This run uses the ASAP7 PDK with modified .lib files. The gates' delay, capacitance and power values were changed, so the results differ from those of the original ASAP7. The other PDK files (.lef, .gds, wire RC) are unchanged.

===== src/rtl/elastic_pipe_pkg.sv =====
// Shared helpers for the elastic pipeline: occupancy arithmetic.
package elastic_pipe_pkg;

    function automatic int occ_step(input int occ, input logic push, input logic pop);
        return occ + (push ? 1 : 0) - (pop ? 1 : 0);
    endfunction

endpackage


===== src/rtl/elastic_pipe_stage.sv =====
// One valid/data register slot of the elastic pipeline with its local ready term.
module elastic_pipe_stage #(
    parameter int               WIDTH      = 8,
    parameter logic [WIDTH-1:0] RESET_DATA = '0
) (
    input  logic             clk,
    input  logic             reset_n,
    input  logic             flush,
    input  logic             up_valid,
    input  logic [WIDTH-1:0] up_data,
    input  logic             dn_ready,
    output logic             valid,
    output logic [WIDTH-1:0] data,
    output logic             up_ready
);

    // An empty slot can always take a word; a full one only if it drains downstream.
    assign up_ready = !valid || dn_ready;

    always_ff @(posedge clk or negedge reset_n) begin
        if (!reset_n) begin
            valid <= 1'b0;
            data  <= RESET_DATA;
        end else if (flush) begin
            valid <= 1'b0;
            data  <= RESET_DATA;
        end else if (up_ready) begin
            valid <= up_valid;
            // Data only moves with a real word so bubbles cause no toggling.
            if (up_valid) begin
                data <= up_data;
            end
        end
    end

endmodule


===== src/rtl/elastic_pipe.sv =====
// Stallable fixed-latency register pipeline with flush and an occupancy count.
module elastic_pipe
    import elastic_pipe_pkg::*;
#(
    parameter int               WIDTH      = 8,
    parameter int               STAGES     = 2,
    parameter logic [WIDTH-1:0] RESET_DATA = '0
) (
    input  logic                          clk,
    input  logic                          reset_n,
    input  logic                          flush,
    input  logic                          in_valid,
    output logic                          in_ready,
    input  logic [WIDTH-1:0]              in_data,
    output logic                          out_valid,
    input  logic                          out_ready,
    output logic [WIDTH-1:0]              out_data,
    output logic [$clog2(STAGES+1)-1:0]   occupancy
);

    localparam int OCC_W = $clog2(STAGES + 1);

    // Handshake: a word moves across a port on an edge where valid and ready are
    // both high; flush drops both port readies/valids for that cycle.
    logic push;
    logic pop;

    genvar i;
    generate
        for (i = 0; i < STAGES; i++) begin : stg
            logic             up_valid;
            logic [WIDTH-1:0] up_data;
            logic             dn_ready;
            logic             valid;
            logic [WIDTH-1:0] data;
            logic             ready;

            if (i == 0) begin : g_head
                assign up_valid = in_valid;
                assign up_data  = in_data;
            end else begin : g_link
                assign up_valid = stg[i-1].valid;
                assign up_data  = stg[i-1].data;
            end

            if (i == STAGES - 1) begin : g_tail
                assign dn_ready = out_ready;
            end else begin : g_mid
                assign dn_ready = stg[i+1].ready;
            end

            elastic_pipe_stage #(
                .WIDTH      (WIDTH),
                .RESET_DATA (RESET_DATA)
            ) u_stage (
                .clk      (clk),
                .reset_n  (reset_n),
                .flush    (flush),
                .up_valid (up_valid),
                .up_data  (up_data),
                .dn_ready (dn_ready),
                .valid    (valid),
                .data     (data),
                .up_ready (ready)
            );
        end
    endgenerate

    assign in_ready  = stg[0].ready && !flush;
    assign out_valid = stg[STAGES-1].valid && !flush;
    assign out_data  = stg[STAGES-1].data;

    assign push = in_valid && in_ready;
    assign pop  = out_valid && out_ready;

    always_ff @(posedge clk or negedge reset_n) begin
        if (!reset_n) begin
            occupancy <= '0;
        end else if (flush) begin
            occupancy <= '0;
        end else begin
            occupancy <= OCC_W'(occ_step(int'(occupancy), push, pop));
        end
    end

endmodule


===== config.mk =====
export PLATFORM = asap7
export DESIGN_NAME = elastic_pipe
export DESIGN_NICKNAME = d
export VERILOG_FILES = /design/src/rtl/elastic_pipe_pkg.sv /design/src/rtl/elastic_pipe_stage.sv /design/src/rtl/elastic_pipe.sv
export SDC_FILE = /design/constraint.sdc
export NUM_CORES = 1
export LEC_CHECK = 0
export BC_NLDM_LIB_FILES = /design/modified/asap7sc7p5t_AO_RVT_FF_nldm_211120.lib /design/modified/asap7sc7p5t_INVBUF_RVT_FF_nldm_220122.lib /design/modified/asap7sc7p5t_OA_RVT_FF_nldm_211120.lib /design/modified/asap7sc7p5t_SIMPLE_RVT_FF_nldm_211120.lib /design/modified/asap7sc7p5t_SEQ_RVT_FF_nldm_220123.lib
export BUFFER_PORTS_ARGS = -buffer_cell BUFx4_ASAP7_75t_R
export CAP_MARGIN = 20
export CORE_ASPECT_RATIO = 0.75
export CORE_MARGIN = 0.75
export CORE_UTILIZATION = 48
export CORNER = BC
export DETAILED_ROUTE_END_ITERATION = 7
export GPL_TIMING_DRIVEN = 0
export HOLD_SLACK_MARGIN = 8.0
export PLACE_DENSITY = 0.73
export SKIP_LAST_GASP = 1
export SLEW_MARGIN = 10
export SYNTH_ARGS = -nofsm -noshare
export SYNTH_HDL_FRONTEND = slang
export SYNTH_SLANG_ARGS = --single-unit

===== constraint.sdc =====
# times in ps, capacitances in fF
create_clock -name clk -period 340 [get_ports clk]
set_clock_uncertainty 15 [all_clocks]
set_input_delay 34 -clock clk [delete_from_list [all_inputs] [get_ports clk]]
set_output_delay 34 -clock clk [all_outputs]
set_load 3 [all_outputs]

===== asap7_excerpts/config.mk =====
# Some lines of asap7/config.mk
# A value set with ?= is a default, which the design's own settings replace.
export DONT_USE_CELLS          = *x1p*_ASAP7* *xp*_ASAP7*
export DONT_USE_CELLS          += SDF* ICG*
export IO_PLACER_H             ?= M4
export IO_PLACER_V             ?= M5
export MIN_ROUTING_LAYER       ?= M2
export MIN_CLK_ROUTING_LAYER   ?= M4
export MAX_ROUTING_LAYER       ?= M7

===== asap7_excerpts/tech.lef =====
# Some lines of asap7/lef/asap7_tech_1x_201209.lef
LAYER M2
  TYPE ROUTING ;
  DIRECTION HORIZONTAL ;
  WIDTH 0.018 ;
  PITCH 0.045 0.036 ;
END M2
LAYER M3
  TYPE ROUTING ;
  DIRECTION VERTICAL ;
  PITCH 0.036 ;
  WIDTH 0.018 ;
END M3
LAYER M4
  TYPE ROUTING ;
  DIRECTION HORIZONTAL ;
  PITCH 0.048 ;
  WIDTH 0.024 ;
END M4
LAYER M5
  TYPE ROUTING ;
  DIRECTION VERTICAL ;
  PITCH 0.048 ;
  WIDTH 0.024 ;
END M5
LAYER M6
  TYPE ROUTING ;
  DIRECTION HORIZONTAL ;
  PITCH 0.064 ;
  WIDTH 0.032 ;
END M6
LAYER M7
  TYPE ROUTING ;
  DIRECTION VERTICAL ;
  PITCH 0.064 ;
  WIDTH 0.032 ;
  TYPE ROUTING ;
  DIRECTION VERTICAL ;
END M7
# Some lines of asap7/lef/asap7sc7p5t_28_R_1x_220121a.lef
SITE asap7sc7p5t
  CLASS CORE ;
  SIZE 0.054 BY 0.270 ;
END asap7sc7p5t

===== asap7_excerpts/setRC.tcl =====
# Some lines of asap7/setRC.tcl
# Resistance in kohm and capacitance in fF, per um of wire. Final timing uses extracted values instead.
set_layer_rc -layer M2 -resistance 4.62311E-02 -capacitance 1.84542E-01
set_layer_rc -layer M3 -resistance 3.63251E-02 -capacitance 1.53955E-01
set_layer_rc -layer M4 -resistance 2.03083E-02 -capacitance 1.89434E-01
set_layer_rc -layer M5 -resistance 1.93005E-02 -capacitance 1.71593E-01
set_layer_rc -layer M6 -resistance 1.18619E-02 -capacitance 1.76146E-01
set_layer_rc -layer M7 -resistance 1.25311E-02 -capacitance 1.47030E-01
set_wire_rc -signal -resistance 3.23151E-02 -capacitance 1.73323E-01
set_wire_rc -clock -resistance 5.13971E-02 -capacitance 1.44549E-01

===== asap7_excerpts/modified/cells.lib =====
/* modified .lib (not the original values) */
/* An excerpt, not the whole library; the values are the modified ones that the flow read. It holds,
   for a selection of cell families, the type with the most total area after synthesis of the first
   run. It also covers part of the worst setup path after synthesis of the first run. Delay tables
   are given for some arcs of that path, cut to the rows and columns near its slews and loads. Where
   several tables fit an arc's edges, the slowest sets its delay; tables that set no delay on this
   path are left out. Further tables are examples, with their first few index points only. All files
   have the units and conditions of the first. Other cells, attributes and tables are omitted. */
/* /design/modified/asap7sc7p5t_AO_RVT_FF_nldm_211120.lib (modified) */
library (asap7sc7p5t_AO_RVT_FF_nldm_211120) {
  delay_model : table_lookup;
  capacitive_load_unit (1,ff);
  leakage_power_unit : "1pW";
  time_unit : "1ps";
  voltage_unit : "1V";
  input_threshold_pct_fall : 50;
  input_threshold_pct_rise : 50;
  nom_voltage : 0.77;
  output_threshold_pct_fall : 50;
  output_threshold_pct_rise : 50;
  slew_lower_threshold_pct_fall : 10;
  slew_lower_threshold_pct_rise : 10;
  slew_upper_threshold_pct_fall : 90;
  slew_upper_threshold_pct_rise : 90;
  lu_table_template (delay_template_7x7_x1) {
    variable_1 : input_net_transition;
    variable_2 : total_output_net_capacitance;
  }
  cell (AO32x1_ASAP7_75t_R) {
    area : 0.11664;
    leakage_power () {
      value : 52.682;
    }
    pin (Y) {
      direction : output;
      function : "(A1 * A2 * A3) + (B1 * B2)";
      max_capacitance : 46.08;
      timing () {
        related_pin : "A1";
        timing_sense : positive_unate;
        timing_type : combinational;
        cell_rise (delay_template_7x7_x1) {
          index_1 ("5, 10");
          index_2 ("0.72, 1.44");
          values ( \
            "23.8619, 27.6701", \
            "25.7887, 29.5884" \
          );
        }
      }
    }
    pin (A1) {
      direction : input;
      capacitance : 0.439187;
      rise_capacitance : 0.435316;
      fall_capacitance : 0.439187;
    }
    pin (A2) {
      direction : input;
      capacitance : 0.371092;
      rise_capacitance : 0.371092;
      fall_capacitance : 0.368447;
    }
    pin (A3) {
      direction : input;
      capacitance : 0.408784;
      rise_capacitance : 0.408784;
      fall_capacitance : 0.405927;
    }
    pin (B1) {
      direction : input;
      capacitance : 0.383868;
      rise_capacitance : 0.383276;
      fall_capacitance : 0.383868;
    }
    pin (B2) {
      direction : input;
      capacitance : 0.35004;
      rise_capacitance : 0.35004;
      fall_capacitance : 0.345984;
    }
  }
}
/* /design/modified/asap7sc7p5t_INVBUF_RVT_FF_nldm_220122.lib (modified) */
library (asap7sc7p5t_INVBUF_RVT_FF_nldm_211120) {
  lu_table_template (delay_template_7x7_x1) {
    variable_1 : input_net_transition;
    variable_2 : total_output_net_capacitance;
  }
  power_lut_template (power_template_7x7_x1) {
    variable_1 : input_transition_time;
    variable_2 : total_output_net_capacitance;
  }
  cell (BUFx2_ASAP7_75t_R) {
    area : 0.0729;
    leakage_power () {
      value : 67.8433;
    }
    pin (Y) {
      direction : output;
      function : "A";
      max_capacitance : 92.16;
      timing () {
        related_pin : "A";
        timing_sense : positive_unate;
        timing_type : combinational;
        cell_rise (delay_template_7x7_x1) {
          index_1 ("5, 10");
          index_2 ("1.44, 2.88, 5.76");
          values ( \
            "15.3996, 18.175, 23.0963", \
            "17.25, 20.0183, 24.9426" \
          );
        }
      }
    }
    pin (A) {
      direction : input;
      capacitance : 0.571272;
      rise_capacitance : 0.571272;
      fall_capacitance : 0.570939;
    }
  }
  cell (INVx1_ASAP7_75t_R) {
    area : 0.04374;
    leakage_power () {
      value : 29.6807;
    }
    pin (Y) {
      direction : output;
      function : "!A";
      max_capacitance : 46.08;
      timing () {
        related_pin : "A";
        timing_sense : negative_unate;
        timing_type : combinational;
        cell_rise (delay_template_7x7_x1) {
          index_1 ("5, 10");
          index_2 ("0.72, 1.44, 2.88");
          values ( \
            "6.07471, 8.38454, 12.9075", \
            "7.80342, 10.3514, 14.8541" \
          );
        }
      }
      internal_power () {
        related_pin : "A";
        rise_power (power_template_7x7_x1) {
          index_1 ("5, 10, 20");
          index_2 ("0.72, 1.44, 2.88");
          values ( \
            "0.107719, 0.11094, 0.113584", \
            "0.103715, 0.105653, 0.107616", \
            "0.105113, 0.105871, 0.106503" \
          );
        }
      }
    }
    pin (A) {
      direction : input;
      capacitance : 0.499113;
      rise_capacitance : 0.499085;
      fall_capacitance : 0.499113;
    }
  }
}
/* /design/modified/asap7sc7p5t_OA_RVT_FF_nldm_211120.lib (modified) */
library (asap7sc7p5t_OA_RVT_FF_nldm_211120) {
  lu_table_template (delay_template_7x7_x1) {
    variable_1 : input_net_transition;
    variable_2 : total_output_net_capacitance;
  }
  power_lut_template (power_template_7x7_x1) {
    variable_1 : input_transition_time;
    variable_2 : total_output_net_capacitance;
  }
  cell (OA211x2_ASAP7_75t_R) {
    area : 0.11664;
    pin (Y) {
      direction : output;
      function : "(A1 * B * C) + (A2 * B * C)";
      max_capacitance : 92.16;
      timing () {
        related_pin : "B";
        timing_sense : positive_unate;
        timing_type : combinational;
        when : "(A1 * A2 * C)";
        cell_fall (delay_template_7x7_x1) {
          index_1 ("10, 20");
          index_2 ("1.44, 2.88");
          values ( \
            "50.5074, 55.856", \
            "56.3249, 61.6811" \
          );
        }
      }
    }
    pin (A1) {
      direction : input;
      capacitance : 0.449168;
      rise_capacitance : 0.44541;
      fall_capacitance : 0.449168;
    }
    pin (A2) {
      direction : input;
      capacitance : 0.473448;
      rise_capacitance : 0.473156;
      fall_capacitance : 0.473448;
    }
    pin (B) {
      direction : input;
      capacitance : 0.362724;
      rise_capacitance : 0.362724;
      fall_capacitance : 0.357142;
    }
    pin (C) {
      direction : input;
      capacitance : 0.371227;
      rise_capacitance : 0.371227;
      fall_capacitance : 0.364488;
    }
  }
  cell (OA31x2_ASAP7_75t_R) {
    area : 0.2187;
    pin (Y) {
      direction : output;
      function : "(A1 * B1) + (A2 * B1) + (A3 * B1)";
      max_capacitance : 92.16;
      timing () {
        related_pin : "A2";
        timing_sense : positive_unate;
        timing_type : combinational;
        cell_fall (delay_template_7x7_x1) {
          index_1 ("40, 80");
          index_2 ("1.44, 2.88");
          values ( \
            "43.3947, 48.285", \
            "51.9574, 57.1487" \
          );
        }
      }
    }
    pin (A1) {
      direction : input;
      capacitance : 0.810793;
      rise_capacitance : 0.795747;
      fall_capacitance : 0.810793;
    }
    pin (A2) {
      direction : input;
      capacitance : 0.814368;
      rise_capacitance : 0.801161;
      fall_capacitance : 0.814368;
    }
    pin (A3) {
      direction : input;
      capacitance : 0.961713;
      rise_capacitance : 0.961713;
      fall_capacitance : 0.960393;
    }
    pin (B1) {
      direction : input;
      capacitance : 0.461616;
      rise_capacitance : 0.461616;
      fall_capacitance : 0.455371;
    }
  }
  cell (OAI21x1_ASAP7_75t_R) {
    area : 0.11664;
    pin (Y) {
      direction : output;
      function : "(!A1 * !A2) + (!B)";
      max_capacitance : 46.08;
      timing () {
        related_pin : "A1";
        timing_sense : negative_unate;
        timing_type : combinational;
        cell_rise (delay_template_7x7_x1) {
          index_1 ("20, 40");
          index_2 ("0.72, 1.44");
          values ( \
            "21.6539, 25.9926", \
            "28.0083, 33.6517" \
          );
        }
      }
    }
    pin (A1) {
      direction : input;
      capacitance : 1.02854;
      rise_capacitance : 1.02854;
      fall_capacitance : 1.01668;
    }
    pin (A2) {
      direction : input;
      capacitance : 0.895504;
      rise_capacitance : 0.894416;
      fall_capacitance : 0.895504;
    }
    pin (B) {
      direction : input;
      capacitance : 1.14448;
      rise_capacitance : 1.14396;
      fall_capacitance : 1.14448;
    }
  }
  cell (OAI22x1_ASAP7_75t_R) {
    area : 0.1458;
    leakage_power () {
      value : 114.074;
    }
    pin (Y) {
      direction : output;
      function : "(!A1 * !A2) + (!B1 * !B2)";
      max_capacitance : 46.08;
      internal_power () {
        related_pin : "B2";
        when : "(!A1 * A2 * !B1)";
        rise_power (power_template_7x7_x1) {
          index_1 ("5, 10, 20");
          index_2 ("0.72, 1.44, 2.88");
          values ( \
            "0.499051, 0.500376, 0.503556", \
            "0.490499, 0.490908, 0.496494", \
            "0.488956, 0.489948, 0.487727" \
          );
        }
      }
    }
    pin (A1) {
      direction : input;
      capacitance : 0.994041;
      rise_capacitance : 0.980471;
      fall_capacitance : 0.994041;
    }
    pin (A2) {
      direction : input;
      capacitance : 1.10821;
      rise_capacitance : 1.10821;
      fall_capacitance : 1.10741;
    }
    pin (B1) {
      direction : input;
      capacitance : 0.916644;
      rise_capacitance : 0.915498;
      fall_capacitance : 0.916644;
    }
    pin (B2) {
      direction : input;
      capacitance : 1.03689;
      rise_capacitance : 1.03689;
      fall_capacitance : 1.02323;
    }
  }
}
/* /design/modified/asap7sc7p5t_SIMPLE_RVT_FF_nldm_211120.lib (modified) */
library (asap7sc7p5t_SIMPLE_RVT_FF_nldm_250407) {
  lu_table_template (delay_template_7x7) {
    variable_1 : input_net_transition;
    variable_2 : total_output_net_capacitance;
  }
  cell (AND3x2_ASAP7_75t_R) {
    area : 0.10206;
    cell_leakage_power : 81.6612;
    leakage_power () {
      value : 81.6612;
    }
    pin (Y) {
      direction : output;
      function : "(A * B * C)";
      max_capacitance : 92.16;
      timing () {
        related_pin : "C";
        timing_sense : positive_unate;
        timing_type : combinational;
        cell_rise (delay_template_7x7) {
          index_1 ("10, 20, 40, 80");
          index_2 ("1.44, 2.88");
          values ( \
            "23.281, 26.4426", \
            "24.6608, 27.824", \
            "26.8341, 30.0585", \
            "30.2027, 33.5152" \
          );
        }
      }
    }
    pin (A) {
      direction : input;
      capacitance : 0.470971;
      rise_capacitance : 0.470351;
      fall_capacitance : 0.470971;
    }
    pin (B) {
      direction : input;
      capacitance : 0.440881;
      rise_capacitance : 0.440881;
      fall_capacitance : 0.432972;
    }
    pin (C) {
      direction : input;
      capacitance : 0.464773;
      rise_capacitance : 0.464773;
      fall_capacitance : 0.456247;
    }
  }
  cell (NOR2x1_ASAP7_75t_R) {
    area : 0.08748;
    cell_leakage_power : 29.8174;
    leakage_power () {
      value : 29.8174;
    }
    pin (Y) {
      direction : output;
      function : "(!A * !B)";
      max_capacitance : 46.08;
      timing () {
        related_pin : "A";
        timing_sense : negative_unate;
        timing_type : combinational;
        cell_rise (delay_template_7x7) {
          index_1 ("5, 10, 20");
          index_2 ("0.72, 1.44");
          values ( \
            "10.1594, 12.9879", \
            "11.9842, 14.903", \
            "14.3352, 17.8152" \
          );
        }
      }
    }
    pin (A) {
      direction : input;
      capacitance : 0.893341;
      rise_capacitance : 0.863255;
      fall_capacitance : 0.893341;
    }
    pin (B) {
      direction : input;
      capacitance : 0.905436;
      rise_capacitance : 0.905436;
      fall_capacitance : 0.903829;
    }
  }
  cell (OR3x1_ASAP7_75t_R) {
    area : 0.08748;
    cell_leakage_power : 50.2366;
    leakage_power () {
      value : 50.2366;
    }
    pin (Y) {
      direction : output;
      function : "(A) + (B) + (C)";
      max_capacitance : 46.08;
      timing () {
        related_pin : "A";
        timing_sense : positive_unate;
        timing_type : combinational;
        cell_rise (delay_template_7x7) {
          index_1 ("5, 10");
          index_2 ("0.72, 1.44, 2.88");
          values ( \
            "12.1823, 14.7206, 19.4783", \
            "13.8985, 16.44, 21.2068" \
          );
        }
      }
    }
    pin (A) {
      direction : input;
      capacitance : 0.516419;
      rise_capacitance : 0.516419;
      fall_capacitance : 0.515449;
    }
    pin (B) {
      direction : input;
      capacitance : 0.484418;
      rise_capacitance : 0.475153;
      fall_capacitance : 0.484418;
    }
    pin (C) {
      direction : input;
      capacitance : 0.510552;
      rise_capacitance : 0.500199;
      fall_capacitance : 0.510552;
    }
  }
  cell (TIEHIx1_ASAP7_75t_R) {
    area : 0.04374;
    cell_leakage_power : 0.639986;
    leakage_power () {
      value : 0.639986;
    }
    pin (H) {
      direction : output;
      function : "1";
    }
  }
}
/* /design/modified/asap7sc7p5t_SEQ_RVT_FF_nldm_220123.lib (modified) */
library (asap7sc7p5t_SEQ_RVT_FF_nldm_220123) {
  lu_table_template (delay_template_7x7) {
    variable_1 : input_net_transition;
    variable_2 : total_output_net_capacitance;
  }
  power_lut_template (passive_power_template_7x1) {
    variable_1 : input_transition_time;
  }
  cell (DFFASRHQNx1_ASAP7_75t_R) {
    area : 0.37908;
    leakage_power () {
      value : 194.484;
    }
    pin (QN) {
      direction : output;
      function : "IQN";
      max_capacitance : 46.08;
      timing () {
        related_pin : "CLK";
        timing_sense : non_unate;
        timing_type : rising_edge;
        cell_fall (delay_template_7x7) {
          index_1 ("5, 10");
          index_2 ("2.88, 5.76");
          values ( \
            "74.343, 89.6599", \
            "76.7883, 92.1006" \
          );
        }
      }
    }
    pin (CLK) {
      direction : input;
      capacitance : 0.422648;
      rise_capacitance : 0.422648;
      fall_capacitance : 0.422485;
      internal_power () {
        when : "(!D * !RESETN * !SETN * !QN)";
        rise_power (passive_power_template_7x1) {
          index_1 ("5, 10, 20");
          values ( \
            "0.24084, 0.237355, 0.23398" \
          );
        }
      }
    }
    pin (D) {
      direction : input;
      capacitance : 0.52368;
      rise_capacitance : 0.52368;
      fall_capacitance : 0.521229;
    }
    pin (RESETN) {
      direction : input;
      capacitance : 0.674444;
      rise_capacitance : 0.674444;
      fall_capacitance : 0.672255;
    }
    pin (SETN) {
      direction : input;
      capacitance : 0.978146;
      rise_capacitance : 0.976172;
      fall_capacitance : 0.978146;
    }
    ff (IQN,IQNN) {
      clear : "!SETN";
      clocked_on : "CLK";
      next_state : "!D";
      preset : "!RESETN";
    }
  }
}

# results with the modified .lib
* Yosys cells after proc, flatten, opt, wreduce, memory -nomap -nowiden
Index checks and enable logic that the tools add are counted.
** Storage, ports and cells
- Register bits :: 20
- Bits of input ports :: 13
- Output and inout bits :: 12
- Logic and storage cells :: 35
** Cells by class
- $add $sub $neg :: 2
- Multiplexer cells :: 13
- Reductions and logical operators :: 15
** Operator list (count)
- 8-bit 2-to-1 mux :: 6
- 2-bit nonzero test :: 4
- 1-bit 2-to-1 mux :: 6
- 1-bit logical AND :: 4
- 2-bit AND reduction :: 2
- 1-bit logical NOT :: 3
- 2-bit by 1-bit adder with 2-bit output :: 1
- 1-bit logical OR :: 2
- 2-bit 2-to-1 mux :: 1
- 2-bit by 1-bit subtractor with 2-bit output :: 1

* Longest topological paths before layout
Gate-level depths: netlist of the first run.
- Depth in word-level cells :: 9
- Depth in mapped cells :: 5
- Gate-level depth less buffers :: 4

* Hierarchy
A second synthesis of the first run with hierarchy kept.
** Second synthesis, totals
- Cell total of the unflattened synthesis :: 118
- Area total of the unflattened synthesis :: 16.475 sq um
** Modules (own cells, without submodules)
- elastic_pipe_stage :: instances 2, cells each 50, area each 7.028 sq um, seq. area each 3.412 sq um
- elastic_pipe :: instances 1, cells each 18, area each 2.420 sq um, seq. area each 0.758 sq um

* Worst setup path before layout of the first run
OpenSTA, ideal clock, no wires.
- Path kind :: register to register
- Start point :: register stg[0].u_stage.valid
- End point :: register occupancy[1]
- Data arrival time :: 221.3 ps
- Path slack :: 80.1 ps
- Cell stages (with the launch flop) :: 5
- Path buffers :: 0
- Cells stage by stage :: DFFASRHQNx1 -> OA31x2 -> OA211x2 -> OAI21x1 -> AND3x2
** Between the ends
- Cells in the longest elaborated chain, start to end :: 8
** Ends and longest elaborated chain
- start: declaration :: line elastic_pipe_stage.sv:12 : output logic valid,
- start signal: assignment :: line elastic_pipe_stage.sv:28 : valid <= up_valid;
- 1-bit logical NOT :: line elastic_pipe_stage.sv:18 : assign up_ready = !valid || dn_ready;
- 1-bit logical OR :: line elastic_pipe_stage.sv:18
- 1-bit logical AND :: line elastic_pipe.sv:69 : assign in_ready = stg[0].ready && !flush;
- 1-bit logical AND :: line elastic_pipe.sv:73 : assign push = in_valid && in_ready;
- 1-bit 2-to-1 mux :: line elastic_pipe_pkg.sv:5 : return occ + (push ? 1 : 0) - (pop ? 1 : 0);
- 2-bit by 1-bit adder with 2-bit output :: line elastic_pipe_pkg.sv:5
- 2-bit by 1-bit subtractor with 2-bit output :: line elastic_pipe_pkg.sv:5
- 2-bit 2-to-1 mux :: line elastic_pipe.sv:79 : end else if (flush) begin
- end signal: assignment :: line elastic_pipe.sv:82 : occupancy <= OCC_W'(occ_step(int'(occupancy), push, pop));
- end: declaration :: line elastic_pipe.sv:18 : output logic [$clog2(STAGES+1)-1:0] occupancy
Every way passes these cells.
A chain may end at the register's enable or synchronous reset.

* Worst setup path after layout of the first run
- Start point :: register stg[0].u_stage.valid
- End point :: output port in_ready
** Between the ends
- Cells in the longest elaborated chain, start to end :: 3
** Ends and longest elaborated chain
- 1-bit logical NOT :: line elastic_pipe_stage.sv:18
- 1-bit logical OR :: line elastic_pipe_stage.sv:18
- 1-bit logical AND :: line elastic_pipe.sv:69
- end: declaration :: line elastic_pipe.sv:13 : output logic in_ready,
Every way passes these cells.

* The excerpt's cells in the synthesized netlist of the first run
** Cells by type
- DFFASRHQNx1 :: count 20, total area 7.582 sq um
- OAI22x1 :: count 8, total area 1.166 sq um
- INVx1 :: count 22, total area 0.962 sq um
- AO32x1 :: count 8, total area 0.933 sq um
- BUFx2 :: count 10, total area 0.729 sq um
- NOR2x1 :: count 4, total area 0.350 sq um
- OAI21x1 :: count 3, total area 0.350 sq um
- OR3x1 :: count 3, total area 0.262 sq um
- OA31x2 :: count 1, total area 0.219 sq um
- OA211x2 :: count 1, total area 0.117 sq um
- AND3x2 :: count 1, total area 0.102 sq um
- TIEHIx1 :: count 1, total area 0.044 sq um
- types not in the excerpt (8) :: count 11, total area 1.225 sq um
- total :: count 93, total area 14.041 sq um

* Slew, load and delay along the worst setup path after synthesis of the first run
OpenSTA, ideal clock, no wires.
** Start of the path
- Path kind :: register to register
- Launch clock arrival :: 0.0 ps
** Arc by arc
- DFFASRHQNx1 :: timing arc CLK->QN, edge in and out rise->fall, input slew 0.0 ps, fanout 5, load capacitance 3.99 fF, cell delay 77.8 ps, arrival at the output 77.8 ps
- OA31x2 :: timing arc A2->Y, edge in and out fall->fall, input slew 51.0 ps, fanout 2, load capacitance 1.26 fF, cell delay 45.1 ps, arrival at the output 122.9 ps
- OA211x2 :: timing arc B->Y, edge in and out fall->fall, input slew 17.1 ps, fanout 2, load capacitance 1.50 fF, cell delay 54.9 ps, arrival at the output 177.8 ps
- OAI21x1 :: timing arc A1->Y, edge in and out fall->rise, input slew 21.2 ps, fanout 1, load capacitance 0.46 fF, cell delay 20.5 ps, arrival at the output 198.3 ps
- AND3x2 :: timing arc C->Y, edge in and out rise->rise, input slew 23.6 ps, fanout 1, load capacitance 0.52 fF, cell delay 23.0 ps, arrival at the output 221.3 ps
** At the end point
- Data arrival time :: 221.3 ps
- Data required time :: 301.5 ps
- Path slack :: 80.1 ps

# results with the modified .lib
==> impl_summary.log, run 1 <==
[metrics] status: completed
[metrics] number of buffers on the longest clock path: 2
[metrics] CTS tree: done
[metrics] final critical delay including setup and external delays: around 300 ps
[metrics] net count of the finished layout: roughly 160
[metrics] CORE AREA: 28.50 um^2
[metrics] Resized cells post-CTS: 0
[metrics] Initial Util: 49.26%
[metrics] yosys synthesis warning count: 1
[metrics] Leakage Power: 6.875 nW
[metrics] maximum ir drop on the vdd rail: 1.819 mV
[metrics] number of buffers added by the clock tree synthesis step: 3
[metrics] clock root buffer: BUFx2_ASAP7_75t_R
[metrics] final critical-path share of the clock period: between 80% and 90%
[metrics] detailed router's first-iteration violation count: 8
[metrics] register area: 7.582 um^2
[metrics] area share of the largest cell type after synthesis: 54.00%
[metrics] highest attainable clock frequency: between 3000 and 4000 MHz
[metrics] Setup Total Neg Slack: 0 ps
[metrics] CTS clock-pin slew for the worst setup and hold paths: roughly 26 ps
[metrics] sequential area share after synthesis: 54.00%
[metrics] post-route worst hold slack: 11.11 ps
[metrics] M2 Use GR: between 10% and 20%
[metrics] total DRC errors in the routed layout: 0
[metrics] hold violation total from the final report: 0
[metrics] area of the multi-input gates: 4.432 um^2
[metrics] vias in the first global route: 942
[metrics] site row count: 17
[metrics] Hold Path Class: in -> reg
[metrics] # H-tree levels: 1
[metrics] total number of vias: roughly 960
[metrics] Sinks on Clock Net: 20
[metrics] Layout Utilization: 66.55%
[metrics] M3 usage in global routing: 13.01%
[metrics] worst slew margin relative to its limit: 58.75%
[metrics] Min-Delay Startpoint: flush
[metrics] grt peak-use layer: M2
[metrics] routed len/inst: 1.281 um
[metrics] average cell area after synthesis: ~0.15 um^2
[metrics] cell area power density: 6517 nW/um^2
[metrics] M2 Routed Length: 98 um
[metrics] required time at the endpoint of the critical path: 291 ps
[metrics] leading cell types by total area after synthesis: DFFASRHQNx1_ASAP7_75t_R 54%, OAI22x1_ASAP7_75t_R 8.3%, INVx1_ASAP7_75t_R 6.9%, AO32x1_ASAP7_75t_R 6.6%, BUFx2_ASAP7_75t_R 5.2%
[metrics] total of buffers placed on input and output ports: 23
[metrics] global-route usage over all layers: 6.705%
[metrics] antenna-violating nets left: 0
[metrics] post-synthesis cell type count: 20
[metrics] share of cells above drive strength 1: 35.42%
[metrics] routed vias/inst: 5.388
[metrics] CP startpoint kind: flip-flop
[metrics] post-synth top area cell: DFFASRHQNx1_ASAP7_75t_R
[metrics] maximum number of pins on one net before global-route repair: 21
[metrics] total of flip-flops plus latches after synthesis: 20
[metrics] routed length on M4: between 15 and 20 um
[metrics] final wirelength: around 230 um
[metrics] total I/O pin count: 25
[metrics] die boundary height: 6.184 um
[metrics] netlist area before placement: 14.04 um^2
[metrics] summed area of non-filler cells in the final layout: approximately 19 um^2
[metrics] Setup Crit Path Kind: reg -> out
[metrics] area growth from synthesis to layout: 35.09%
[metrics] Detail Placement HPWL: 176.2 um
[metrics] M4 demand-to-capacity share in global routing: 3.203%
[metrics] global-route wire length before repair: approximately 400 um
[metrics] insertion delay to the later sink of the worst-skew pair: 40 ps
[metrics] diode count: 0
[metrics] post-layout total power: between 100 and 150 uW
[metrics] launch point of the worst path: stg[0].u_stage.valid
[metrics] Max Cap Viol: 0
[metrics] CTS Hold Bufs: 5
[metrics] DR pass1 iterations: 3
[metrics] Fillers: 172
[metrics] endpoint kind of the worst setup timing path: output pin
[metrics] number of max-slew violations in the final report: 0
[metrics] source of the worst register-to-register timing path: stg[0].u_stage.valid
[metrics] setup repair after global routing missed its margin: false
[metrics] worst slew pin tran: 132.0 ps
[metrics] overall die width: 7.745 um
[metrics] Worst EP arrival: roughly 250 ps
[metrics] Syn Inst Count: 93
[metrics] critical path peak fanout: 9
[metrics] total global routing overflow: 0
[metrics] M3 routed WL: 106 um
[metrics] routability cong.: a little over 0.5
[metrics] number of post-CTS setup repair buffers: 0
[metrics] full die area: approximately 48 um^2
[metrics] post-place instance area: 18.21 um^2
[metrics] total of endpoints with negative setup slack in the final report: 0
[power breakdown]
part           switching [mW]  internal [mW]  total, mW
sequential            0.00306         0.0432     0.0463
clock                  0.0238         0.0224     0.0462
combinational          0.0160         0.0152     0.0311
[worst max-delay path, stage by stage, from the launching register on]
cell	delay [ps]
DFFASRHQNx1_ASAP7_75t_R	91
NOR3x1_ASAP7_75t_R	40
NOR2x1_ASAP7_75t_R	43
BUFx4_ASAP7_75t_R	38
[layout by cell type (no fill, tap or decap), drive strengths merged]
cell type and instances:
AND3 2, NOR2 4, OAI22 8, TIEHI 20, AND4 1, AO32 8, OA211 1, AOI21 1
OR3 3, NOR3 2, OAI21 3, INV 23, BUF 44, OA31 1, OA21 3, DFFASRHQN 20
[layer usage]
layer	up-vias	share of wire [%]
M1	384	-
M2	522	43
M3	40	46
M4	13	7.0
M5	0	3.1
M6	0	0
M7	-	0
[registers in the layout (all words and copies together) (netlist names)]
| register | flops |
|---|---|
| occupancy | 2 |
| stg.u_stage.data | 16 |
| stg.u_stage.valid | 2 |
[per-stage QoR]
stage,worst slack (ps),cells
2_1_floorplan,80.13,112
3_3_place_gp,74.50,169
3_5_place_dp,71.78,169
4_1_cts,37.71,178
5_1_grt,29.25,178
6_report,37.95,178
[area by class of cell]
cell class	count	area share [%]
tie	20	4.612
multi-input combinational	37	23.37
timing repair buffer	28	14.30
sequential	20	39.97
tap	34	5.227
clock buffer	4	2.075
inverter	23	5.380
buffer	12	5.073
[cells in the mapped netlist]
| library cell | count |
|---|---|
| AND3x1_ASAP7_75t_R | 1 |
| AND3x2_ASAP7_75t_R | 1 |
| AND4x1_ASAP7_75t_R | 1 |
| AO32x1_ASAP7_75t_R | 8 |
| AOI21x1_ASAP7_75t_R | 1 |
| BUFx2_ASAP7_75t_R | 10 |
| BUFx3_ASAP7_75t_R | 1 |
| BUFx6f_ASAP7_75t_R | 1 |
| DFFASRHQNx1_ASAP7_75t_R | 20 |
| INVx1_ASAP7_75t_R | 22 |
| INVx2_ASAP7_75t_R | 1 |
| NOR2x1_ASAP7_75t_R | 4 |
| NOR3x1_ASAP7_75t_R | 2 |
| OA211x2_ASAP7_75t_R | 1 |
| OA21x2_ASAP7_75t_R | 3 |
| OA31x2_ASAP7_75t_R | 1 |
| OAI21x1_ASAP7_75t_R | 3 |
| OAI22x1_ASAP7_75t_R | 8 |
| OR3x1_ASAP7_75t_R | 3 |
| TIEHIx1_ASAP7_75t_R | 1 |
[worst paths after layout]
path / end / slack [ps] / depth (start not counted)
min reg2reg: stg[1].u_stage.data[6] / 45 / 1
max reg2reg: occupancy[1] / 68 / 4
max: in_ready / 38 / 3
min: occupancy[0] / 11 / 4
max in group asynchronous: stg[0].u_stage.data[4] / 274 / 4
min in group asynchronous: occupancy[1] / 17 / 4
[cell families (layout without fill, tap and decap cells)]
| group | after synthesis | count (layout) | share of synthesized area, % |
|---|---|---|---|
| flip-flops | 20 | 20 | 54.00 |
| AND/OR/NAND/NOR | 12 | 12 | 8.723 |
| AO/OA/AOI/OAI | 25 | 25 | 22.85 |
| other | 1 | 20 | 0.3115 |
| buffers and inverters | 35 | 67 | 14.12 |
No activity file was read; power rests on OpenSTA's default activity.
==> inputs of run 2 (changes only) <==
--- a/config.mk
+++ b/config.mk
@@ -8,7 +8,6 @@
 export BC_NLDM_LIB_FILES = /design/modified/asap7sc7p5t_AO_RVT_FF_nldm_211120.lib /design/modified/asap7sc7p5t_INVBUF_RVT_FF_nldm_220122.lib /design/modified/asap7sc7p5t_OA_RVT_FF_nldm_211120.lib /design/modified/asap7sc7p5t_SIMPLE_RVT_FF_nldm_211120.lib /design/modified/asap7sc7p5t_SEQ_RVT_FF_nldm_220123.lib
 export BUFFER_PORTS_ARGS = -buffer_cell BUFx4_ASAP7_75t_R
 export CAP_MARGIN = 20
-export CORE_ASPECT_RATIO = 0.75
 export CORE_MARGIN = 0.75
 export CORE_UTILIZATION = 48
 export CORNER = BC
==> constraint.sdc (replaced) <==
# times in ps, capacitances in fF
create_clock -name clk -period 345 [get_ports clk]
set_clock_uncertainty 15 [all_clocks]
set_input_delay 34.5 -clock clk [delete_from_list [all_inputs] [get_ports clk]]
set_output_delay 34.5 -clock clk [all_outputs]
set_load 3 [all_outputs]
# results with the modified .lib
==> impl_summary.log, run 2 (synthesis gave the netlist of run 1 again) <==
[metrics] Max Cap Viol: 0 (unchanged)
[metrics] peak per-stage delay on the critical path: 90 ps (about the same)
[metrics] CP startpoint kind: flip-flop
[metrics] full die area: 47.72 um^2 (-0.36%)
[metrics] number of buffers added by the clock tree synthesis step: 3 (unchanged)
[metrics] CTS Hold Bufs: 5 (unchanged)
[metrics] total I/O pin count: 25 (unchanged)
[metrics] setup repair after global routing missed its margin: false
[metrics] Resized cells post-CTS: 0 (unchanged)
[metrics] cell family contributing the most delay on the critical path: flip-flops
[metrics] Setup Crit Path Kind: reg -> out
[metrics] worst slew pin tran: 139.2 ps (+7.200 ps)
[metrics] number of buffers on the longest clock path: 2 (unchanged)
[metrics] overall die width: 6.908 um (-11%)
[metrics] leading cell types in the layout, fill and taps excluded: 23 x BUFx4_ASAP7_75t_R, 22 x INVx1_ASAP7_75t_R, 20 x DFFASRHQNx1_ASAP7_75t_R, 20 x TIEHIx1_ASAP7_75t_R, 18 x BUFx2_ASAP7_75t_R
[metrics] Layout Utilization: 68.58% (+2.0 points)
[metrics] net count of the finished layout: 158 (unchanged)
[metrics] total DRC errors in the routed layout: 0 (unchanged)
[metrics] CORE AREA: 27.70 um^2 (-2.8%)
[metrics] maximum ir drop on the vdd rail: 3.776 mV (+110%)
[metrics] final critical-path share of the clock period: 88.23%
[metrics] final critical delay including setup and external delays: 304.4 ps
[metrics] routability cong.: 0.4736 (-7.5%)
[metrics] total of endpoints with negative setup slack in the final report: 0 (unchanged)
[metrics] total number of vias: 972 (+1.4%)
[metrics] number of post-CTS setup repair buffers: 0 (unchanged)
[metrics] register with the highest flop count: stg.u_stage.data
[metrics] Fillers: 165 (-4.1%)
[metrics] Detail Placement HPWL: 176.8 um (+0.34%)
[metrics] routed len/inst: 1.286 um (+0.38%)
[metrics] Hold Path Class: in -> reg
[metrics] most common cell after layout, fill and taps aside: BUFx4_ASAP7_75t_R
[metrics] CTS tree: done
[metrics] Leakage Power: 6.816 nW (-0.86%)
[metrics] maximum number of pins on one net before global-route repair: 21 (unchanged)
[metrics] sum of buffers and inverters on the critical path: 1 (unchanged)
[metrics] clock root buffer: BUFx2_ASAP7_75t_R
[metrics] # H-tree levels: 1 (unchanged)
[metrics] area growth from synthesis to layout: 35.30%
[metrics] sequence of cells on the critical path: NOR3x1, NOR2x1, BUFx4
[metrics] cell area power density: 5973 nW/um^2 (-8.3%)
[metrics] Initial Util: 50.69% (+1.4 points)
[metrics] DR pass1 iterations: 2 (-1)
[metrics] Worst EP arrival: 255 ps (+2 ps)
[metrics] Sinks on Clock Net: 20 (unchanged)
[metrics] vias in the first global route: 1,037 (+10%)
[metrics] die boundary height: 6.908 um (+12%)
[metrics] antenna-violating nets left: 0 (unchanged)
[metrics] global-route wire length before repair: 428 um (+8.4%)
[metrics] total of buffers placed on input and output ports: 23 (unchanged)
[metrics] hold violation total from the final report: 0 (unchanged)
[metrics] final wirelength: 234 um (+2.6%)
[metrics] endpoint kind of the worst setup timing path: output pin
[metrics] critical path peak fanout: 9 (unchanged)
[metrics] routed vias/inst: 5.341 (-0.87%)
[metrics] diode count: 0 (unchanged)
[metrics] detailed router's first-iteration violation count: 2 (-6)
[metrics] status: completed
[metrics] Top Registers: stg.u_stage.data: 16 flops, occupancy: 2 flops, stg.u_stage.valid: 2 flops
[metrics] share of cells above drive strength 1: 35.42% (unchanged)
[metrics] CTS clock-pin slew for the worst setup and hold paths: 28 ps (+2 ps)
[metrics] highest attainable clock frequency: 3285 MHz
[metrics] Setup Total Neg Slack: 0 ps (unchanged)
[metrics] global-route usage over all layers: 6.862% (+0.16 points)
[metrics] cell type of the slowest stage on the worst timing path: DFFASRHQNx1_ASAP7_75t_R
[metrics] required time at the endpoint of the critical path: 296 ps (+5 ps)
[metrics] worst slew margin relative to its limit: 56.50% (-2.3 points)
[metrics] site row count: 19 (+2)
[metrics] Largest register FFs: 16 (unchanged)
[metrics] insertion delay to the later sink of the worst-skew pair: 40 ps (about the same)
[metrics] total global routing overflow: 0 (unchanged)
[metrics] number of max-slew violations in the final report: 0 (unchanged)
## run 2: cell count changes in the layout (fill, tap and decap cells not counted), sizes merged
| cell | previous run | this run |
|---|---|---|
| BUF | 44 | 43 |
| INV | 23 | 24 |
## run 2: metal layers
metal / global-route usage [%] / vias up / routed length, um / share of wire [%]
M6: 0 / 0 / 0 / 0
M2: 14.16 / 523 / 83 / 35
M7: 0 / - / 0 / 0
M5: 2.500 / 0 / 10 / 4.3
M1: - / 384 / - / -
M4: 2.763 / 15 / 22 / 9.4
M3: 14.18 / 50 / 118 / 50
## run 2: power breakdown
group	internal, mW	switching (mW)	leakage (nW)	total, mW
clock network	0.0119	0.0253	0.161	0.0372
registers	0.0426	0.00280	2.12	0.0454
logic	0.0149	0.0160	4.53	0.0309
## run 2: tightest hold or removal path, stage by stage
cell and delay [ps]:
BUFx2_ASAP7_75t_R 12, BUFx3_ASAP7_75t_R 18, BUFx2_ASAP7_75t_R 17, AOI21x1_ASAP7_75t_R 7
## run 2: final timing paths
kind	end	startpoint	cells past startpoint	slack, ps
max	in_ready	stg[0].u_stage.valid	3	41
min	occupancy[0]	flush	4	9
max reg2reg	occupancy[1]	stg[0].u_stage.valid	4	73
min reg2reg	stg[1].u_stage.data[5]	stg[0].u_stage.data[5]	1	46
max in group asynchronous	stg[1].u_stage.data[4]	reset_n	4	279
min in group asynchronous	stg[1].u_stage.data[7]	reset_n	4	17
## run 2: stage by stage
step / cells / setup slack, ps / total power, mW / cell area, um^2 / hold WS [ps]
floorplan: 112 / 85.13 / 0.06561 / 14.87 / -7.377
global route: 182 / 24.50 / 0.1192 / 19.00 / 9.329
global placement: 173 / 81.30 / 0.07617 / 18.33 / 20.30
CTS: 182 / 40.35 / 0.1144 / 19.00 / 8.849
finish: 182 / 40.62 / 0.1135 / 19.00 / 9.460
detailed placement: 173 / 78.93 / 0.07658 / 18.33 / 20.46
## run 2: area by class of cell
class,count,area [um^2],share of cell area [%]
flip-flops and latches,20,7.582,39.91
multi-input cells,37,4.432,23.33
repair buffers,28,2.712,14.27
well taps,38,1.108,5.833
inverters,23,1.021,5.372
plain buffers,12,0.9623,5.065
tie cells,20,0.8748,4.605
clock buffers,3,0.2187,1.151
clock inverters,1,0.08748,0.4605
==> inputs of run 3 (changes only) <==
--- a/config.mk
+++ b/config.mk
@@ -15,6 +15,7 @@
 export GPL_TIMING_DRIVEN = 0
 export HOLD_SLACK_MARGIN = 8.0
 export PLACE_DENSITY = 0.73
+export RECOVER_POWER = 50
 export SKIP_LAST_GASP = 1
 export SLEW_MARGIN = 10
 export SYNTH_ARGS = -nofsm -noshare
# results with the modified .lib
==> impl_summary.log, run 3 (synthesis gave the netlist of run 1 again) <==
[metrics] critical path peak fanout: 9 (unchanged)
[metrics] CP startpoint kind: flip-flop
[metrics] routed length on M4: 24 um (+9.1%)
[metrics] highest attainable clock frequency: 3290 MHz (+0.13%)
[metrics] total I/O pin count: 25 (unchanged)
[metrics] Fillers: 166 (+0.61%)
[metrics] M3 routed WL: 115 um (-2.5%)
[metrics] combinational share of power: 27.1% (-0.2 points)
[metrics] sum of buffers and inverters on the critical path: 1 (unchanged)
[metrics] total of buffers placed on input and output ports: 23 (unchanged)
[metrics] # H-tree levels: 1 (unchanged)
[metrics] global-route usage over all layers: 6.862% (unchanged)
[metrics] Top Registers: stg.u_stage.data: 16 flops, occupancy: 2 flops, stg.u_stage.valid: 2 flops
[metrics] worst slew margin relative to its limit: 57.02% (+0.52 points)
[metrics] most common cell after layout, fill and taps aside: BUFx4_ASAP7_75t_R
[metrics] Detail Placement HPWL: 176.8 um (unchanged)
[metrics] max layer used: M5
[metrics] worst reg2reg endpoint: occupancy[1]
[metrics] source of the worst register-to-register timing path: stg[0].u_stage.valid
[metrics] switching power total: 44.07 uW (about the same)
[metrics] site row count: 19 (unchanged)
[metrics] cell family contributing the most delay on the critical path: flip-flops
[metrics] DR pass1 iterations: 3 (+1)
[metrics] full die area: 47.72 um^2 (unchanged)
[metrics] routability cong.: 0.4736 (unchanged)
[metrics] endpoint kind of the worst setup timing path: output pin
[metrics] Switching Fraction: 38.95% (+0.10 points)
[metrics] status: completed
[metrics] maximum ir drop on the vdd rail: 3.779 mV (about the same)
[metrics] clock group share of total power: 32.9% (+0.2 points)
[metrics] total number of vias: 949 (-2.4%)
[metrics] sequence of cells on the critical path: NOR3x1, NOR2x1, BUFx4
[metrics] Initial Util: 50.69% (unchanged)
[metrics] Sinks on Clock Net: 20 (unchanged)
[metrics] post-route worst hold slack: 9.061 ps (-0.3982 ps)
[metrics] register with the highest flop count: stg.u_stage.data
[metrics] CTS clock-pin slew for the worst setup and hold paths: 28 ps (about the same)
[metrics] Min-Delay Startpoint: flush
[metrics] net count of the finished layout: 158 (unchanged)
[metrics] Worst EP arrival: 254 ps (about the same)
[metrics] number of buffers added by the clock tree synthesis step: 3 (unchanged)
[metrics] clock root buffer: BUFx2_ASAP7_75t_R
[metrics] Setup Crit Path Kind: reg -> out
[metrics] routed len/inst: 1.280 um (-0.43%)
[metrics] detailed router's first-iteration violation count: 11 (+9)
[metrics] CORE AREA: 27.70 um^2 (unchanged)
[metrics] setup repair after global routing missed its margin: false
[metrics] required time at the endpoint of the critical path: 296 ps (about the same)
[metrics] cell type of the slowest stage on the worst timing path: DFFASRHQNx1_ASAP7_75t_R
[metrics] final critical-path share of the clock period: 88.11% (-0.11 points)
[metrics] vias in the first global route: 1,037 (unchanged)
[metrics] peak per-stage delay on the critical path: 90 ps (about the same)
[metrics] diode count: 0 (unchanged)
[metrics] antenna-violating nets left: 0 (unchanged)
[metrics] area growth from synthesis to layout: 34.78%
[metrics] leading cell types in the layout, fill and taps excluded: 23 x BUFx4_ASAP7_75t_R, 22 x INVx1_ASAP7_75t_R, 20 x DFFASRHQNx1_ASAP7_75t_R, 20 x TIEHIx1_ASAP7_75t_R, 19 x BUFx2_ASAP7_75t_R
[metrics] CTS tree: done
[metrics] worst slew pin tran: 137.5 ps (-1.669 ps)
[metrics] Layout Utilization: 68.32% (-0.26 points)
[metrics] total DRC errors in the routed layout: 0 (unchanged)
[metrics] worst r2r path cells: 4 (unchanged)
[metrics] Setup Total Neg Slack: 0 ps (unchanged)
[metrics] Flop pwr share: 40.0% (about the same)
[metrics] M2 Routed Length: 82 um (-1.2%)
[metrics] die boundary height: 6.908 um (unchanged)
[metrics] Hold Path Class: in -> reg
[metrics] total internal power: 69.06 uW (-0.45%)
[metrics] number of post-CTS setup repair buffers: 0 (unchanged)
[metrics] global-route wire length before repair: 428 um (unchanged)
[metrics] capture endpoint of the worst hold path: occupancy[0]
[metrics] worst-case register-to-register setup slack: 73 ps (about the same)
[metrics] insertion delay to the later sink of the worst-skew pair: 41 ps (about the same)
[metrics] final wirelength: 233 um (-0.43%)
[metrics] Leakage Power: 6.697 nW (-1.7%)
[metrics] Max Cap Viol: 0 (unchanged)
[metrics] final critical delay including setup and external delays: 304.0 ps (-0.3909 ps)
[metrics] overall die width: 6.908 um (unchanged)
[metrics] Largest register FFs: 16 (unchanged)
[metrics] total of endpoints with negative setup slack in the final report: 0 (unchanged)
[metrics] maximum number of pins on one net before global-route repair: 21 (unchanged)
[metrics] number of max-slew violations in the final report: 0 (unchanged)
[metrics] total global routing overflow: 0 (unchanged)
[metrics] share of cells above drive strength 1: 35.42% (unchanged)
[metrics] cell area power density: 5978 nW/um^2 (about the same)
[metrics] number of buffers on the longest clock path: 2 (unchanged)
[metrics] hold violation total from the final report: 0 (unchanged)
[metrics] routed vias/inst: 5.214 (-2.4%)
[metrics] depth of the worst hold-timing path: 4 (unchanged)
-- run 3: routing by layer --
layer | track usage (%) | up-vias
M1 | - | 384
M5 | 2.500 | 0
M7 | 0 | -
M6 | 0 | 0
M3 | 14.18 | 51
M4 | 2.763 | 15
M2 | 14.16 | 499
-- run 3: worst max path at each step --
stage / from / end / slack, ps / depth (start not counted)
4_1_cts: stg[0].u_stage.valid / in_ready / 40 / 3
6_report: stg[0].u_stage.valid / in_ready / 41 / 3
5_1_grt: stg[0].u_stage.valid / in_ready / 25 / 3
3_3_place_gp: stg[0].u_stage.valid / occupancy[1] / 81 / 4
2_1_floorplan: stg[0].u_stage.valid / occupancy[1] / 85 / 4
3_5_place_dp: stg[0].u_stage.valid / occupancy[1] / 79 / 4
-- run 3: worst reg2reg max path, stage by stage, from the launching register on --
cell and delay (ps):
DFFASRHQNx1_ASAP7_75t_R 92, OA31x2_ASAP7_75t_R 47, OA211x2_ASAP7_75t_R 56, OAI21x1_ASAP7_75t_R 21, AND3x2_ASAP7_75t_R 23
-- run 3: layout make-up --
class | instances | area, um^2 | area share, %
Tap cell | 38 | 1.108 | 5.855
Timing Repair Buffer | 28 | 2.712 | 14.33
Clock inverter | 1 | 0.08748 | 0.4623
Sequential cell | 20 | 7.582 | 40.06
Buffer | 12 | 0.8894 | 4.700
Inverter | 23 | 1.021 | 5.393
Multi-Input combinational cell | 37 | 4.432 | 23.42
Tie cell | 20 | 0.8748 | 4.623
Clock buffer | 3 | 0.2187 | 1.156
-- run 3: timing repair --
action                                 CTS  global route
endpoints found under the hold margin   22             0
hold buffers                             5             0
resized for setup                        0             0
-- run 3: power by group through the flow --
stage          combinational [mW]  clock (mW)  sequential, mW
2_1_floorplan              0.0192           0          0.0464
3_3_place_gp               0.0296           0          0.0466
3_5_place_dp               0.0299           0          0.0467
4_1_cts                    0.0311      0.0379          0.0454
5_1_grt                    0.0327      0.0405          0.0457
6_report                   0.0306      0.0372          0.0453
-- run 3: per-stage QoR --
stage	total power, mW	instance area [um^2]	cells	setup WS, ps
2_1_floorplan	0.06561	14.87	112	85.13
3_3_place_gp	0.07617	18.33	173	81.30
3_5_place_dp	0.07658	18.33	173	78.93
4_1_cts	0.1144	19.00	182	40.35
5_1_grt	0.1188	18.92	182	24.50
6_report	0.1131	18.92	182	41.01
